<file path="src/rtl/vector_lane_seq_alu.sv">
// vector_lane_seq_alu: sequential 5-lane vector ALU, one lane per cycle, start/done handshake
module vector_lane_seq_alu #(
   parameter int WIDTH = 32,
   parameter int LANES = 5
) (
   input  logic                   clk,
   input  logic                   reset,
   input  logic                   start,
   input  logic [2:0]             vector_size,
   input  logic [2:0]             op,
   input  logic [3:0]             wa,
   input  logic [LANES*WIDTH-1:0] a_vec,
   input  logic [LANES*WIDTH-1:0] b_vec,
   output logic [LANES*WIDTH-1:0] y_vec,
   output logic [2:0]             wb_size,
   output logic [3:0]             wb_wa,
   output logic                   wb_en,
   output logic                   busy,
   output logic                   done
);
   localparam logic [1:0] IDLE = 2'd0, EXEC = 2'd1, FIN = 2'd2;
   localparam logic [2:0] MAX_SIZE = 3'(LANES);

   logic [1:0] state;
   logic [2:0] cnt, op_q, clamp;
   logic [LANES-1:0][WIDTH-1:0] a_q, b_q, y_q;
   logic [WIDTH-1:0] la, lb, res;

   assign clamp = vector_size > MAX_SIZE ? MAX_SIZE : vector_size;
   assign la = a_q[cnt];
   assign lb = b_q[cnt];
   assign y_vec = y_q;
   assign busy = state != IDLE;
   assign done = state == FIN;
   assign wb_en = done && wb_size != 3'd0;

   always_comb begin
      case (op_q)
         3'b000:  res = la + lb;
         3'b001:  res = la - lb;
         3'b010:  res = la * lb;
         3'b011:  res = la & lb;
         3'b100:  res = la | lb;
         3'b101:  res = la ^ lb;
         3'b110:  res = $signed(la) > $signed(lb) ? la : lb;
         default: res = $signed(la) < $signed(lb) ? la : lb;
      endcase
   end

   always_ff @(posedge clk or posedge reset) begin
      if (reset) begin
         state   <= IDLE;
         cnt     <= '0;
         op_q    <= '0;
         a_q     <= '0;
         b_q     <= '0;
         y_q     <= '0;
         wb_size <= '0;
         wb_wa   <= '0;
      end else begin
         case (state)
            IDLE: if (start) begin
               a_q     <= a_vec;
               b_q     <= b_vec;
               op_q    <= op;
               wb_wa   <= wa;
               wb_size <= clamp;
               y_q     <= '0;
               cnt     <= '0;
               state   <= clamp != 3'd0 ? EXEC : FIN;
            end
            EXEC: begin
               y_q[cnt] <= res;
               cnt      <= cnt + 3'd1;
               if (cnt == wb_size - 3'd1) state <= FIN;
            end
            default: state <= IDLE;
         endcase
      end
   end
endmodule

</file>
<file path="config.mk">
export PLATFORM = ihp-sg13g2
export DESIGN_NAME = vector_lane_seq_alu
export DESIGN_NICKNAME = d
export VERILOG_FILES = /design/src/rtl/vector_lane_seq_alu.sv
export SDC_FILE = /design/constraint.sdc
export NUM_CORES = 2
export LEC_CHECK = 0
export ABC_AREA = 1
export BUFFER_PORTS_ARGS = -buffer_cell sg13g2_buf_2
export CORE_UTILIZATION = 40
export CTS_BUF_LIST = sg13g2_buf_16
export CTS_CLUSTER_DIAMETER = 200
export DETAILED_ROUTE_END_ITERATION = 12
export PLACE_DENSITY = 0.57
export SLEW_MARGIN = 40
export SYNTH_ARGS = -nofsm -noshare
export SYNTH_HDL_FRONTEND = slang
export SYNTH_SLANG_ARGS = --single-unit
</file>
<file path="constraint.sdc">
create_clock -name clk -period 11.7 [get_ports clk]
set_input_delay 1.755 -clock clk [delete_from_list [all_inputs] [get_ports clk]]
set_output_delay 1.755 -clock clk [all_outputs]
set_load 0.01 [all_outputs]
</file>
==> metrics <==
status finished with violations; violated checks max-fanout violations; drt drc 0; WS Path Type reg2reg; antenna violations before repair 0; post-CTS sizing 0; Reg2Reg Setup Slack 4.72 ns; hold path depth 2; Cell Area, Placed 82120 sq um; slowest CP cell dfrbpq_1; Final Wtd Congestion 0.6380; register area share after synthesis 0.3048; unrepaired setup endpoints after global routing no; skew final 0.05387 ns; Yosys cell types 37; FF-to-FF End y_vec[127]$_DFFE_PP0P_; final worst path period share 0.5962; CP Buf/Inv Count 9; Worst Slack Setup Final 4.724 ns; Final Hold Fails 0; Overall Global Routing Usage 0.1226; largest net degree at the start of global routing 17; hold path startpoint y_vec[131]$_DFFE_PP0P_; Fin Setup TNS 0 ns; Metal2 WL 110200 microns; cts bufs inserted 80; Worst path most repeated cell nand2_2; Mapped Nets 6295; Initial Utilization 0.4038; Rows 117; total wire length 226000 microns; Routed Metal4 length 11690 microns; Reg2Reg Depth 50; Yosys top cell area share 0.3048; fill count 12270; IO Count 503; R2R Path Start cnt[0]$_DFFE_PP0P_; WP depth 50; clk sinks 495; Die Wd 481.0 microns; DR vias 41530; H-Tree Depth 4; Rel. slew slack 0.5519; uppermost layer routed Metal5; global-route wire length before repair 319000 microns; post-DP HPWL 191100 microns; Max Fclk 143.4 MHz; CP Launch Type flip-flop; WL Metal3 103800 microns; Seq cells post-synth 495; Clock transition at path regs 0.02 ns; setup violators final 0; Layout Nets 6914; wire per inst 34.34 microns; core footprint 197000 sq um; Avg Vias per Cell 6.310; DIE HEIGHT 481.0 microns; Synth area leader dfrbpq_1; fraction of layout cells with a size suffix above 1 0.1294; die area 231300 sq um; final instance area 85850 sq um; GRT Residual Overflow 0; P&R area growth vs syn 7.909%; CP Max Fanout 8; CTS Buffer Depth 3; Critical Path Max Stage Delay 0.34 ns; critical path arrival 7.21 ns; syn avg cell area 13.34 sq um; drt initial violations 2652; CTS Hold Bufs 0; Endpoint, Worst Hold y_vec[131]$_DFFE_PP0P_; pins over their fanout limit 1; CTS tree built; number of global-route vias before repair 41040; Cell Area, Synth 79550 sq um; cell family with most CP delay simple AND/OR/NAND/NOR gates; max-cap violation count 0; Gate Count Post-Synth 5962; top_reg_cell synth dfrbpq_1; post-route ant nets 0; Buffers on Ports 502; # Taps 0; most numerous cell in the Yosys netlist nand2_1; worst slew pin tran 1.124 ns; top cells by count, synth 1015 x nand2_1, 641 x nor2_1, 513 x inv_1; CTS Root Cell buf_16; 1st-pass router iterations 7; worst slack, placed 4.861 ns; Antenna Cells 0; Worst EP required 11.94 ns; Hold Worst Slack 0.2973 ns; synth top area cells dfrbpq_1 30%, nand2_1 9.3%, xor2_1 8.5%; latest clock arrival within the worst-skew pair 0.37 ns; synth warn 1; max-slew violations 0; Tmin final 6.976 ns; worst hold path type reg2reg; post-CTS setup buffers 0; critical path capture point type flip-flop
==> routing by layer <==
metal	GRT usage	up-vias
Metal4	0.004421	41
Metal2	0.2850	19470
Metal3	0.2074	1385
Metal1	-	20630
Metal5	0	-
==> area by class of cell <==
class | count | area [sq um] | share of cell area
timing repair buffer | 877 | 7276 | 0.08475
sequential | 495 | 24250 | 0.2825
clock inverter | 1 | 10.89 | 0.0001268
multi-input combinational | 4576 | 47400 | 0.5522
inverter | 551 | 3188 | 0.03713
clock buffer | 82 | 3720 | 0.04333
==> registers in the layout, summed over array words and instances, names as in the netlist <==
register,count
a_q,160
b_q,160
y_vec,160
wb_wa,4
cnt,3
op_q,3
wb_size,3
state,2
==> worst register-to-register path, delay by kind of cell, from the launching register on <==
kind                   cells  stage delay (ns)
AND/OR/NAND/NOR           27             2.57
XOR/XNOR                  13             2.21
buffers and inverters      9             1.61
flip-flops                 1             0.34
AO/OA/AOI/OAI              1             0.13
==> cell families after synthesis <==
family	share of synthesized area
multiplexers	0.07048
flip-flops	0.3048
XOR/XNOR	0.1538
AND/OR/NAND/NOR	0.2664
buffers and inverters	0.09933
AO/OA/AOI/OAI	0.1051
==> through the flow <==
stage,instances,util
2_1_floorplan,5962,-
3_3_place_gp,6499,0.4168
3_5_place_dp,6499,0.4168
4_1_cts,6582,0.4358
5_1_grt,6582,0.4358
6_report,6582,0.4358
==> worst max path at each step <==
stage                  startpoint                     end
5_1_grt        cnt[0]$_DFFE_PP0P_  y_vec[124]$_DFFE_PP0P_
4_1_cts        cnt[0]$_DFFE_PP0P_   y_vec[94]$_DFFE_PP0P_
2_1_floorplan               reset      a_q[0]$_DFFE_PP0P_
3_3_place_gp   cnt[0]$_DFFE_PP0P_  y_vec[127]$_DFFE_PP0P_
6_report       cnt[0]$_DFFE_PP0P_  y_vec[127]$_DFFE_PP0P_
3_5_place_dp   cnt[0]$_DFFE_PP0P_  y_vec[127]$_DFFE_PP0P_
==> cell usage in the layout, fill, tap and decap left out <==
cell,n
nand2_1,1015
nor2_1,641
inv_1,513
buf_2,502
dfrbpq_1,495
xor2_1,466
xnor2_1,377
buf_1,375
mux2_1,309
o21ai_1,308
nand3_1,247
a21oi_1,229
nor2b_1,154
nand2_2,152
a22oi_1,143
nand2b_1,117
a21o_1,114
and2_1,99
buf_16,82
nand4_1,51
nor2_2,39
nor3_1,28
a221oi_1,18
inv_2,17
inv_4,16
a21oi_2,16
nand3b_1,13
nand2b_2,12
nor4_1,8
nor3_2,6
inv_8,6
or2_1,5
nor2b_2,4
and3_1,4
or4_1,1
Power is left out: the tool's default activity adds up to more than one toggle a clock period on the data nets, which glitch-free logic cannot reach.
